### config.mk
export PLATFORM = asap7
export DESIGN_NAME = wrr_session_arbiter
export DESIGN_NICKNAME = d
export VERILOG_FILES = /design/src/rtl/rr_arb_pkg.sv /design/src/rtl/rr_priority_picker.sv /design/src/rtl/wrr_session_arbiter.sv
export SDC_FILE = /design/constraint.sdc
export NUM_CORES = 1
export LEC_CHECK = 0
export CAP_MARGIN = 20
export CORE_ASPECT_RATIO = 1.1
export CORE_MARGIN = 2
export CORE_UTILIZATION = 52
export CORNER = TC
export DETAILED_ROUTE_END_ITERATION = 10
export DONT_BUFFER_PORTS = 1
export PLACE_DENSITY = 0.7
export SLEW_MARGIN = 0
export SYNTH_ARGS = -nofsm -noshare
export SYNTH_HDL_FRONTEND = slang
export SYNTH_SLANG_ARGS = --single-unit
### constraint.sdc
# times in ps, capacitances in fF
create_clock -name clk -period 661 [get_ports clk]
set_input_delay 66.1 -clock clk [delete_from_list [all_inputs] [get_ports clk]]
set_output_delay 66.1 -clock clk [all_outputs]
set_load 10 [all_outputs]
### src/rtl/rr_arb_pkg.sv
// Shared types and default sizing for the weighted session arbiter.
package rr_arb_pkg;

  localparam int RR_N_REQ_DEFAULT    = 4;
  localparam int RR_WEIGHT_W_DEFAULT = 3;

  typedef enum logic {
    IDLE = 1'b0,
    OWN  = 1'b1
  } arb_state_e;

endpackage

### src/rtl/rr_priority_picker.sv
// Rotating first-one finder: lowest set bit of req_masked at or above ptr, wrapping.
// Latency: combinational. Backpressure: none, pure function of its inputs.
module rr_priority_picker #(
  parameter int N_REQ = rr_arb_pkg::RR_N_REQ_DEFAULT
) (
  input  logic [N_REQ-1:0]         req_masked,
  input  logic [$clog2(N_REQ)-1:0] ptr,
  output logic                     found,
  output logic [$clog2(N_REQ)-1:0] idx
);

  localparam int IDX_W = $clog2(N_REQ);
  localparam logic [IDX_W:0] N_WIDE = (IDX_W+1)'(N_REQ);

  logic [2*N_REQ-1:0] doubled;
  logic [N_REQ-1:0]   rotated;
  logic [IDX_W:0]     offset;
  logic [IDX_W:0]     sum;

  // Rotating the doubled vector puts ptr at bit 0, so a plain lowest-set-bit search suffices.
  assign doubled = {req_masked, req_masked};
  assign rotated = doubled[ptr +: N_REQ];

  always_comb begin
    found  = 1'b0;
    offset = '0;
    for (int k = N_REQ - 1; k >= 0; k--) begin
      if (rotated[k]) begin
        found  = 1'b1;
        offset = (IDX_W+1)'(k);
      end
    end
    sum = {1'b0, ptr} + offset;
    if (sum >= N_WIDE) begin
      sum = sum - N_WIDE;
    end
    idx = sum[IDX_W-1:0];
  end

endmodule

### src/rtl/wrr_session_arbiter.sv
// Weighted round-robin arbiter granting whole sessions; owner keeps grant for up to weight sessions.
// Latency: grant 1 cycle after req seen idle, no bubble between owners. Backpressure: owner holds until finish/abandon.
module wrr_session_arbiter
  import rr_arb_pkg::*;
#(
  parameter int N_REQ    = RR_N_REQ_DEFAULT,
  parameter int WEIGHT_W = RR_WEIGHT_W_DEFAULT
) (
  input  logic                      clk,
  input  logic                      rst,
  input  logic [N_REQ-1:0]          req,
  input  logic [N_REQ*WEIGHT_W-1:0] weight,
  input  logic                      session_is_finished,
  output logic [N_REQ-1:0]          grant,
  output logic [$clog2(N_REQ)-1:0]  grant_id,
  output logic                      busy
);

  localparam int IDX_W = $clog2(N_REQ);

  arb_state_e          state_q, state_d;
  logic [N_REQ-1:0]    grant_q, grant_d;
  logic [IDX_W-1:0]    grant_id_q, grant_id_d;
  logic                busy_q, busy_d;
  logic [IDX_W-1:0]    rotate_ptr_q, rotate_ptr_d;
  logic [WEIGHT_W-1:0] credit_q, credit_d;

  logic [WEIGHT_W-1:0] weight_arr [N_REQ];
  logic [WEIGHT_W-1:0] owner_weight;
  logic [WEIGHT_W:0]   eff_weight;
  logic [WEIGHT_W:0]   credit_next;
  logic                owner_req;
  logic                abandon;
  logic                finish;
  logic                session_more;
  logic                release_evt;
  logic [IDX_W-1:0]    ptr_after_owner;

  logic [N_REQ-1:0]    pick_req;
  logic [IDX_W-1:0]    pick_ptr;
  logic                pick_found;
  logic [IDX_W-1:0]    pick_idx;
  logic [N_REQ-1:0]    pick_onehot;

  for (genvar i = 0; i < N_REQ; i++) begin : g_weight
    assign weight_arr[i] = weight[i*WEIGHT_W +: WEIGHT_W];
  end

  // Weight is read live at each finish, so a mid-session change applies at the next comparison.
  assign owner_weight = weight_arr[grant_id_q];
  assign eff_weight   = (owner_weight == '0) ? (WEIGHT_W+1)'(1) : {1'b0, owner_weight};
  assign credit_next  = {1'b0, credit_q} + (WEIGHT_W+1)'(1);
  assign session_more = credit_next < eff_weight;

  assign owner_req   = req[grant_id_q];
  assign abandon     = (state_q == OWN) && !owner_req;
  assign finish      = (state_q == OWN) && owner_req && session_is_finished;
  assign release_evt = abandon || (finish && !session_more);

  assign ptr_after_owner = (grant_id_q == IDX_W'(N_REQ - 1)) ? '0 : grant_id_q + 1'b1;

  // One picker serves both the idle search and the release-time handover.
  assign pick_req    = (state_q == OWN) ? (req & ~grant_q) : req;
  assign pick_ptr    = (state_q == OWN) ? ptr_after_owner : rotate_ptr_q;
  assign pick_onehot = N_REQ'(1) << pick_idx;

  rr_priority_picker #(
    .N_REQ (N_REQ)
  ) u_picker (
    .req_masked (pick_req),
    .ptr        (pick_ptr),
    .found      (pick_found),
    .idx        (pick_idx)
  );

  always_comb begin
    state_d      = state_q;
    grant_d      = grant_q;
    grant_id_d   = grant_id_q;
    busy_d       = busy_q;
    rotate_ptr_d = rotate_ptr_q;
    credit_d     = credit_q;
    unique case (state_q)
      IDLE: begin
        if (pick_found) begin
          state_d    = OWN;
          grant_d    = pick_onehot;
          grant_id_d = pick_idx;
          busy_d     = 1'b1;
          credit_d   = '0;
        end
      end
      OWN: begin
        if (release_evt) begin
          rotate_ptr_d = ptr_after_owner;
          credit_d     = '0;
          if (pick_found) begin
            grant_d    = pick_onehot;
            grant_id_d = pick_idx;
          end else begin
            state_d    = IDLE;
            grant_d    = '0;
            grant_id_d = '0;
            busy_d     = 1'b0;
          end
        end else if (finish) begin
          credit_d = credit_next[WEIGHT_W-1:0];
        end
      end
    endcase
  end

  always_ff @(posedge clk) begin
    if (rst) begin
      state_q      <= IDLE;
      grant_q      <= '0;
      grant_id_q   <= '0;
      busy_q       <= 1'b0;
      rotate_ptr_q <= '0;
      credit_q     <= '0;
    end else begin
      state_q      <= state_d;
      grant_q      <= grant_d;
      grant_id_q   <= grant_id_d;
      busy_q       <= busy_d;
      rotate_ptr_q <= rotate_ptr_d;
      credit_q     <= credit_d;
    end
  end

  assign grant    = grant_q;
  assign grant_id = grant_id_q;
  assign busy     = busy_q;

endmodule

# Yosys cells after proc, flatten, opt, wreduce, memory -nomap -nowiden
# Index checks and enable logic that the tools add are counted.
[totals]
ff_bits = 13
output_inout_bits = 7
elab_cells = 74
[classes]
add_sub_neg = 4
n_lt_le_gt_ge = 4
n_eq_ne = 5
shifts = 2
mux = 37
bitwise_logic = 4
reduce_logical = 12
[op_table]
columns = ["op", "n"]
rows = [
  ["$mux W2", 10],
  ["$mux W3", 6],
  ["$mux W4", 4],
  ["$mux W1", 10],
  ["$pmux W4 S2", 1],
  ["$shiftx A8 B3 Y4", 1],
  ["$bmux W3 S2", 1],
  ["$ge A3 B3 Y1 const B", 2],
  ["$pmux W3 S2", 1],
  ["$reduce_and A2 Y1", 3],
  ["$add A3 B1 Y4 const B", 1],
  ["$and A4 B4 Y4", 1],
  ["$logic_and A1 B1 Y1", 4],
  ["$lt A4 B3 Y1", 1],
  ["$ne A2 B2 Y1 const B", 2],
  ["$not A4 Y4", 1],
  ["$pmux W1 S2", 2],
  ["$pmux W2 S2", 1],
  ["$shl A1 B2 Y4 const A", 1],
  ["$add A2 B2 Y3", 1],
  ["$logic_not A3 Y1", 1],
  ["$lt A2 B3 Y1 const B", 1],
  ["$ne A3 B1 Y1 const B", 1],
  ["$not A2 Y3", 1],
  ["other kinds (9)", 10],
]

# Depth between registers and ports, before layout
# Gate-level depths: netlist of run 1.
[logic_depth]
depth_word = 15
ltp_mapped = 9
mapped_depth_nobuf = 7

# Modules after synthesis
# From an unflattened synthesis of run 1, not the netlist that was laid out.
[hier_totals]
cells_unflattened = 151
hier_area_um2 = 17.146
[by_module_without_submodules]
columns = ["module", "instances", "cells_per_inst", "area_per_inst_um2", "seq_area_each_um2"]
rows = [
  ["wrr_session_arbiter", 1, 133, 15.353, 3.791],
  ["rr_priority_picker", 1, 18, 1.793, 0.000],
]

# Worst setup path after synthesis of run 1
# No wires, ideal clock.
[synth_path]
path_type = "reg2reg"
from = "reg grant_id_q[1], in the netlist grant_id[1]"
to = "reg grant_q[0], in the netlist grant[0]"
t_arrival_ps = 292.4
t_required_ps = 640.4
setup_slack_ps = 348.0
stages_incl_launch_ff = 9
path_cell_list = "DFFHQNx1 -> BUFx6f -> INVx2 -> AO211x2 -> NAND2x1 -> OR5x1 -> AO31x2 -> NAND2x2 -> AO32x1"
[synth_between]
elab_chain_len = 15
elab_cells_between_ends = 41
cone_classes = "3 x add/sub; 2 x order compare; 3 x eq/ne; 2 x shift; 21 x mux; 1 x bitwise; 9 x reduce/logical"
[synth_lines]
columns = ["element", "line_no", "source"]
rows = [
  ["start: declaration", "wrr_session_arbiter.sv:23", "logic [IDX_W-1:0] grant_id_q, grant_id_d;"],
  ["start signal: assignment", "wrr_session_arbiter.sv:124", "grant_id_q <= grant_id_d;"],
  ["$add A2 B1 Y2 / $eq A2 B2 Y1 (equally long branches)", "wrr_session_arbiter.sv:60", "assign ptr_after_owner = (grant_id_q == IDX_W'(N_REQ - 1)) ? '0 : grant_id_q + 1'b1;"],
  ["$mux W2", "wrr_session_arbiter.sv:60", ""],
  ["$mux W2", "wrr_session_arbiter.sv:64", "assign pick_ptr = (state_q == OWN) ? ptr_after_owner : rotate_ptr_q;"],
  ["$shiftx A8 B3 Y4", "rr_priority_picker.sv:22", "assign rotated = doubled[ptr +: N_REQ];"],
  ["$mux W2 (4 in series)", "rr_priority_picker.sv:28", "if (rotated[k]) begin"],
  ["$add A2 B2 Y3", "rr_priority_picker.sv:33", "sum = {1'b0, ptr} + offset;"],
  ["$ge A3 B3 Y1 / $sub A2 B1 Y2 (equally long branches)", "rr_priority_picker.sv:34, rr_priority_picker.sv:35", ""],
  ["$mux W2", "rr_priority_picker.sv:34", "if (sum >= N_WIDE) begin"],
  ["$shl A1 B2 Y4", "wrr_session_arbiter.sv:65", "assign pick_onehot = N_REQ'(1) << pick_idx;"],
  ["$mux W4", "wrr_session_arbiter.sv:97", "if (pick_found) begin"],
  ["$mux W4", "wrr_session_arbiter.sv:94", "if (release_evt) begin"],
  ["$pmux W4 S2", "wrr_session_arbiter.sv:83", "unique case (state_q)"],
  ["end signal: assignment", "wrr_session_arbiter.sv:123", "grant_q <= grant_d;"],
  ["end: declaration", "wrr_session_arbiter.sv:22", "logic [N_REQ-1:0] grant_q, grant_d;"],
]
# Several ways; a longest one is shown, not always the timed one. The select of a mux whose other input is x is not followed.
# A chain may end at the register's enable or synchronous reset.

# Final worst setup path of run 1
[layout_path]
from = "reg grant_id_q[0], in the netlist grant_id[0]"
to = "reg grant_q[0], in the netlist grant[0]"
# Same word-level chain as after synthesis.

==> results of run 1 <==
==> critical path: cells and delay by family, from the launching register on <==
family	cells	cell delay, ps
AND/OR/NAND/NOR	3	135
flip-flops	1	117
AO/OA/AOI/OAI	4	113
==> worst paths after layout <==
kind | slack, ps | to | startpoint | cells after the start
worst min register to register | 65 | busy | busy | 1
worst max-delay path | 284 | grant[0] | grant_id[0] | 7
worst min-delay path | 14 | credit_q[2] | rst | 1
worst max register to register | 284 | grant[0] | grant_id[0] | 7
==> per-layer routing <==
| layer | vias up | GRT usage | share of wire |
|---|---|---|---|
| M1 | 536 | - | - |
| M2 | 720 | 0.0825 | 0.36 |
| M3 | 75 | 0.0858 | 0.47 |
| M4 | 11 | 0.0308 | 0.13 |
| M5 | 0 | 0.0123 | 0.045 |
| M6 | 0 | 0 | 0 |
| M7 | - | 0 | 0 |
==> layout by cell type (no fill, tap or decap), types with 2 or more instances in the layout <==
| cell type | synthesis | routed |
|---|---|---|
| AND2x2 | 9 | 9 |
| AND3x1 | 4 | 4 |
| AO211x2 | 2 | 2 |
| AO21x1 | 12 | 12 |
| AO22x2 | 2 | 2 |
| AO32x1 | 5 | 5 |
| AOI21x1 | 7 | 7 |
| AOI22x1 | 2 | 2 |
| BUFx2 | 1 | 4 |
| DFFHQNx1 | 13 | 13 |
| INVx1 | 13 | 13 |
| NAND2x1 | 17 | 17 |
| NOR2x1 | 7 | 7 |
| NOR3x1 | 2 | 2 |
| OA211x2 | 6 | 6 |
| OA21x2 | 10 | 10 |
| OAI21x1 | 7 | 7 |
| OR2x2 | 2 | 2 |
| OR3x1 | 7 | 7 |
==> logic make-up (layout without fill, tap and decap cells) <==
logic type	count (synthesis)	count (layout)	share of synthesized area
AO/OA/AOI/OAI	58	58	0.381
XOR/XNOR	1	1	0.00873
flip-flops	13	13	0.206
AND/OR/NAND/NOR	57	57	0.297
buffers and inverters	24	19	0.107
==> report_power, final <==
part / switching (W) / leakage (nW) / internal (W) / total [W]
Sequential: 0.00000815 / 2.92 / 0.0000297 / 0.0000378
Clock: 0.00000735 / 0.273 / 0.00000614 / 0.0000135
Combinational: 0.0000356 / 10.5 / 0.0000265 / 0.0000622
Total: 0.0000511 / 13.7 / 0.0000623 / 0.000113
==> through the flow <==
step,instances,utilization
after floorplan,153,-
after global placement,188,0.557
after detailed placement,188,0.557
after CTS,192,0.566
after global routing,192,0.566
final,192,0.566
==> flip-flops by register name (all words and copies together), names as in the netlist <==
name / count
grant: 4
credit_q: 3
grant_id: 2
rotate_ptr_q: 2
busy: 1
state_q: 1
==> area by class of cell <==
type	instances	area (um^2)
Sequential cell	13	3.79
Clock buffer	4	0.292
Fill cell	188	14.3
Multi-Input combinational cell	116	12.6
Tap cell	44	1.28
Inverter	15	0.729
==> impl_metrics.env, run 1 <==
export IMPL_finalCritPeriodShare=0.570
export IMPL_yosysMostFrequentCell="NAND2x1"
export IMPL_ir_drop_mv=2.94
export IMPL_root_buffer="BUFx2"
export IMPL_drt_pass1_iter_count=3
export IMPL_netlist_top_cells_area="DFFHQNx1 (21%), NAND2x1 (8.1%), AO21x1 (5.7%)"
export IMPL_max_stage_delay_ps=117
export IMPL_dp_hpwl_um=299
export IMPL_setup_tns_ps=0
export IMPL_tightestPinTransition_ps=148
export IMPL_wl_per_cell_um=1.83
export IMPL_syn_cell_area_um2=18.4
export IMPL_netlist_top_cells_count="NAND2x1 (17), DFFHQNx1 (13), INVx1 (13)"
export IMPL_synth_cell_type_count=41
export IMPL_die_w_um=9.67
export IMPL_htree_levels=1
export IMPL_initial_utilization=0.556
export IMPL_relSlewSlack=0.538
export IMPL_cp_start_kind="flip-flop"
export IMPL_post_cts_setup_buffers=0
export IMPL_fin_hold_ws_ps=14.3
export IMPL_grt_remaining_overflow=0
export IMPL_hold_buffers=0
export IMPL_grt_start_max_net_pins=18
export IMPL_period_needed_ps=377
export IMPL_drc_errors=0
export IMPL_final_max_slew_viol_count=0
export IMPL_async_flop_share=0
export IMPL_ctsResizeCount=0
export IMPL_viasPerCell=6.99
export IMPL_syn_instance_count=153
export IMPL_powerDensity_nw_per_um2=6070
export IMPL_wl_m2_um=125
export IMPL_synth_top_cell_area_share=0.206
export IMPL_path_clk_slew_ps=24
export IMPL_setup_viol_count_final=0
export IMPL_io_buffers=0
export IMPL_m4_length_um=45
export IMPL_yosysWarnings=1
export IMPL_status="finished, final reports clean"
export IMPL_skew_ps=2.61
export IMPL_via_count=1342
export IMPL_synth_top_cell_by_area="DFFHQNx1"
export IMPL_n_antenna_cell=0
export IMPL_cp_arrival_ps=408
export IMPL_clock_sinks=13
export IMPL_nets=168
export IMPL_die_y_um=10.2
export IMPL_hold_class="in2reg"
export IMPL_critPathSlowestCell="DFFHQNx1"
export IMPL_synth_seq_cells=13
export IMPL_rsz0062_at_grt="false"
export IMPL_hold_viol=0
export IMPL_grt_pass1_wl_um=547
export IMPL_dpl_instance_area_um2=18.4
export IMPL_place_congestion=0.522
export IMPL_path_max_fanout=17
export IMPL_grt_pass1_vias=1218
export IMPL_finalWorstSetupSlack_ps=284
export IMPL_fmaxAchievable_ghz=2.66
export IMPL_rows=22
export IMPL_p_leak_nw=13.7
export IMPL_m3WireLength_um=164
export IMPL_drtIter0Drc=28
export IMPL_area_growth_pct=1.82
export IMPL_final_cell_area_um2=18.7
export IMPL_synth_main_ff_cell="DFFHQNx1"
export IMPL_crit_chain="OR2x4, OAI21x1, AO22x1, OR5x1, AO31x2, NAND2x2, AO32x1"
export IMPL_max_cap_violations=0
export IMPL_coreArea_um2=33.0
export IMPL_cts_tree="done"
export IMPL_pre_cts_slack_ps=282
export IMPL_synth_nets=172
export IMPL_yosysSeqAreaShare=0.206
export IMPL_total_power_w=0.000113
export IMPL_setup_worst_path_end_class="flip-flop"
export IMPL_postRouteAntennaNets=0
export IMPL_die_area_um2=98.9
export IMPL_path_class="reg2reg"
export IMPL_critPathRequiredTime_ps=693
export IMPL_synth_area_per_cell_um2=0.120
export IMPL_cts_made_buffers=3
export IMPL_ios=26
export IMPL_clkLatencyLatePin_ps=41
export IMPL_routed_wl_um=352
export IMPL_drive_gt1_frac=0.311
export IMPL_clock_path_buffers=2
export IMPL_grt_util_all_layers=0.0434
Power figures use the tool's default switching activity.
==> run 2: changes to the inputs <==
- clock period: 661 -> 390 ps (I/O delays scaled with it)
==> run 2 against run 1 <==
Net effect: combinational power rose by 82%; power grew 74%; design area is 2.3% higher; critical endpoint is now grant[3].
==> impl_metrics.env, run 2 (synthesized netlist as in run 1, its figures left out) <==
export IMPL_clkLatencyLatePin_ps=42
export IMPL_io_buffers=0
export IMPL_min_from="rst"
export IMPL_via_count=1342
export IMPL_period_needed_ps=343
export IMPL_die_y_um=10.2
export IMPL_final_cells=197
export IMPL_relSlewSlack=0.627
export IMPL_endpoint="grant[3]"
export IMPL_ir_drop_mv=4.68
export IMPL_cts_tree="done"
export IMPL_total_power_w=0.000197
export IMPL_setup_viol_count_final=0
export IMPL_m3WireLength_um=163
export IMPL_fmaxAchievable_ghz=2.91
export IMPL_grt_pass1_vias=1304
export IMPL_regArea_um2=3.79
export IMPL_die_area_um2=98.9
export IMPL_initial_utilization=0.556
export IMPL_reg2reg_depth=8
export IMPL_skew_ps=3.37
export IMPL_clock_path_buffers=2
export IMPL_grt_start_max_net_pins=14
export IMPL_drtIter0Drc=33
export IMPL_viasPerCell=6.81
export IMPL_m4_length_um=48
export IMPL_dp_hpwl_um=300
export IMPL_ios=26
export IMPL_final_max_slew_viol_count=0
export IMPL_setup_worst_path_end_class="flip-flop"
export IMPL_r2r_start="grant_id[0]"
export IMPL_rsz0062_at_grt="false"
export IMPL_p_leak_nw=14.3
export IMPL_path_clk_slew_ps=23
export IMPL_wl_m2_um=130
export IMPL_status="finished, final reports clean"
export IMPL_path_class="reg2reg"
export IMPL_n_antenna_cell=0
export IMPL_grt_remaining_overflow=0
export IMPL_grt_pass1_wl_um=591
export IMPL_routed_wl_um=361
export IMPL_layout_commonest_cell="NAND2x1"
export IMPL_powerDensity_nw_per_um2=10300
export IMPL_wl_per_cell_um=1.83
export IMPL_path_max_fanout=12
export IMPL_cp_start_kind="flip-flop"
export IMPL_drc_errors=0
export IMPL_r2r_setup_slack_ps=47
export IMPL_final_cell_area_um2=19.1
export IMPL_final_cell_mix="NAND2x1 (17), INVx1 (13), DFFHQNx1 (13)"
export IMPL_finalWorstSetupSlack_ps=46.6
export IMPL_clock_sinks=13
export IMPL_fill_cells=188
export IMPL_post_cts_setup_buffers=0
export IMPL_die_w_um=9.67
export IMPL_setup_tns_ps=0
export IMPL_rows=22
export IMPL_hold_buffers=1
export IMPL_place_inst=192
export IMPL_max_cap_violations=0
export IMPL_root_buffer="BUFx2"
export IMPL_pre_cts_slack_ps=44.1
export IMPL_largest_reg_flops=4
export IMPL_postRouteAntennaNets=0
export IMPL_worstSetupStartpoint="grant_id[0]"
export IMPL_whs_path_depth=2
export IMPL_r2r_end="grant[3]"
export IMPL_area_growth_pct=4.13
export IMPL_hold_viol=0
export IMPL_hold_class="in2reg"
export IMPL_grt_util_all_layers=0.0465
export IMPL_cp_arrival_ps=376
export IMPL_cts_made_buffers=3
export IMPL_place_congestion=0.531
export IMPL_drive_gt1_frac=0.333
export IMPL_drt_pass1_iter_count=3
export IMPL_nets=173
export IMPL_htree_levels=1
export IMPL_ctsResizeCount=0
export IMPL_finalCritPeriodShare=0.880
export IMPL_critPathRequiredTime_ps=422
export IMPL_dpl_instance_area_um2=18.8
export IMPL_multi_input_comb_area_um2=12.6
export IMPL_coreArea_um2=33.0
export IMPL_tightestPinTransition_ps=119
## run 2: area by class of cell
type / count / share of cell area
Sequential cell: 13 / 0.198
Inverter: 15 / 0.0381
Tap cell: 44 / 0.0671
Multi-Input combinational cell: 116 / 0.659
Clock buffer: 4 / 0.0152
Timing Repair Buffer: 5 / 0.0221
## run 2: worst max-delay path: stages (launching register included)
cell and delay (ps):
DFFHQNx1 79, BUFx3 43, XOR2x2 41, OA21x2 35, OA21x2 26, OA222x2 32
OA211x2 31, AND2x2 21, AO32x1 23
## run 2: routing by layer
layer | part of all wire | track usage | up-vias
M1 | - | - | 546
M2 | 0.36 | 0.0943 | 713
M3 | 0.45 | 0.0867 | 68
M4 | 0.13 | 0.0312 | 15
M5 | 0.050 | 0.0153 | 0
M6 | 0 | 0 | 0
M7 | 0 | 0 | -
## run 2: power breakdown
part           internal [W]  switching [W]  leakage (nW)
combinational     0.0000477      0.0000651          11.1
clock             0.0000104      0.0000129         0.273
sequential        0.0000503      0.0000106          2.92
total              0.000108      0.0000886          14.3
## run 2: worst min path at each step
stage,end
3_3_place_gp,state_q
4_1_cts,grant_id[1]
2_1_floorplan,credit_q[0]
6_report,grant_id[0]
5_1_grt,grant_id[0]
3_5_place_dp,state_q
## run 2: through the flow
step	hold slack, ps	util
6_report	7.95	0.579
3_5_place_dp	35.6	0.568
5_1_grt	6.05	0.579
3_3_place_gp	35.5	0.568
2_1_floorplan	59.8	-
4_1_cts	5.88	0.579
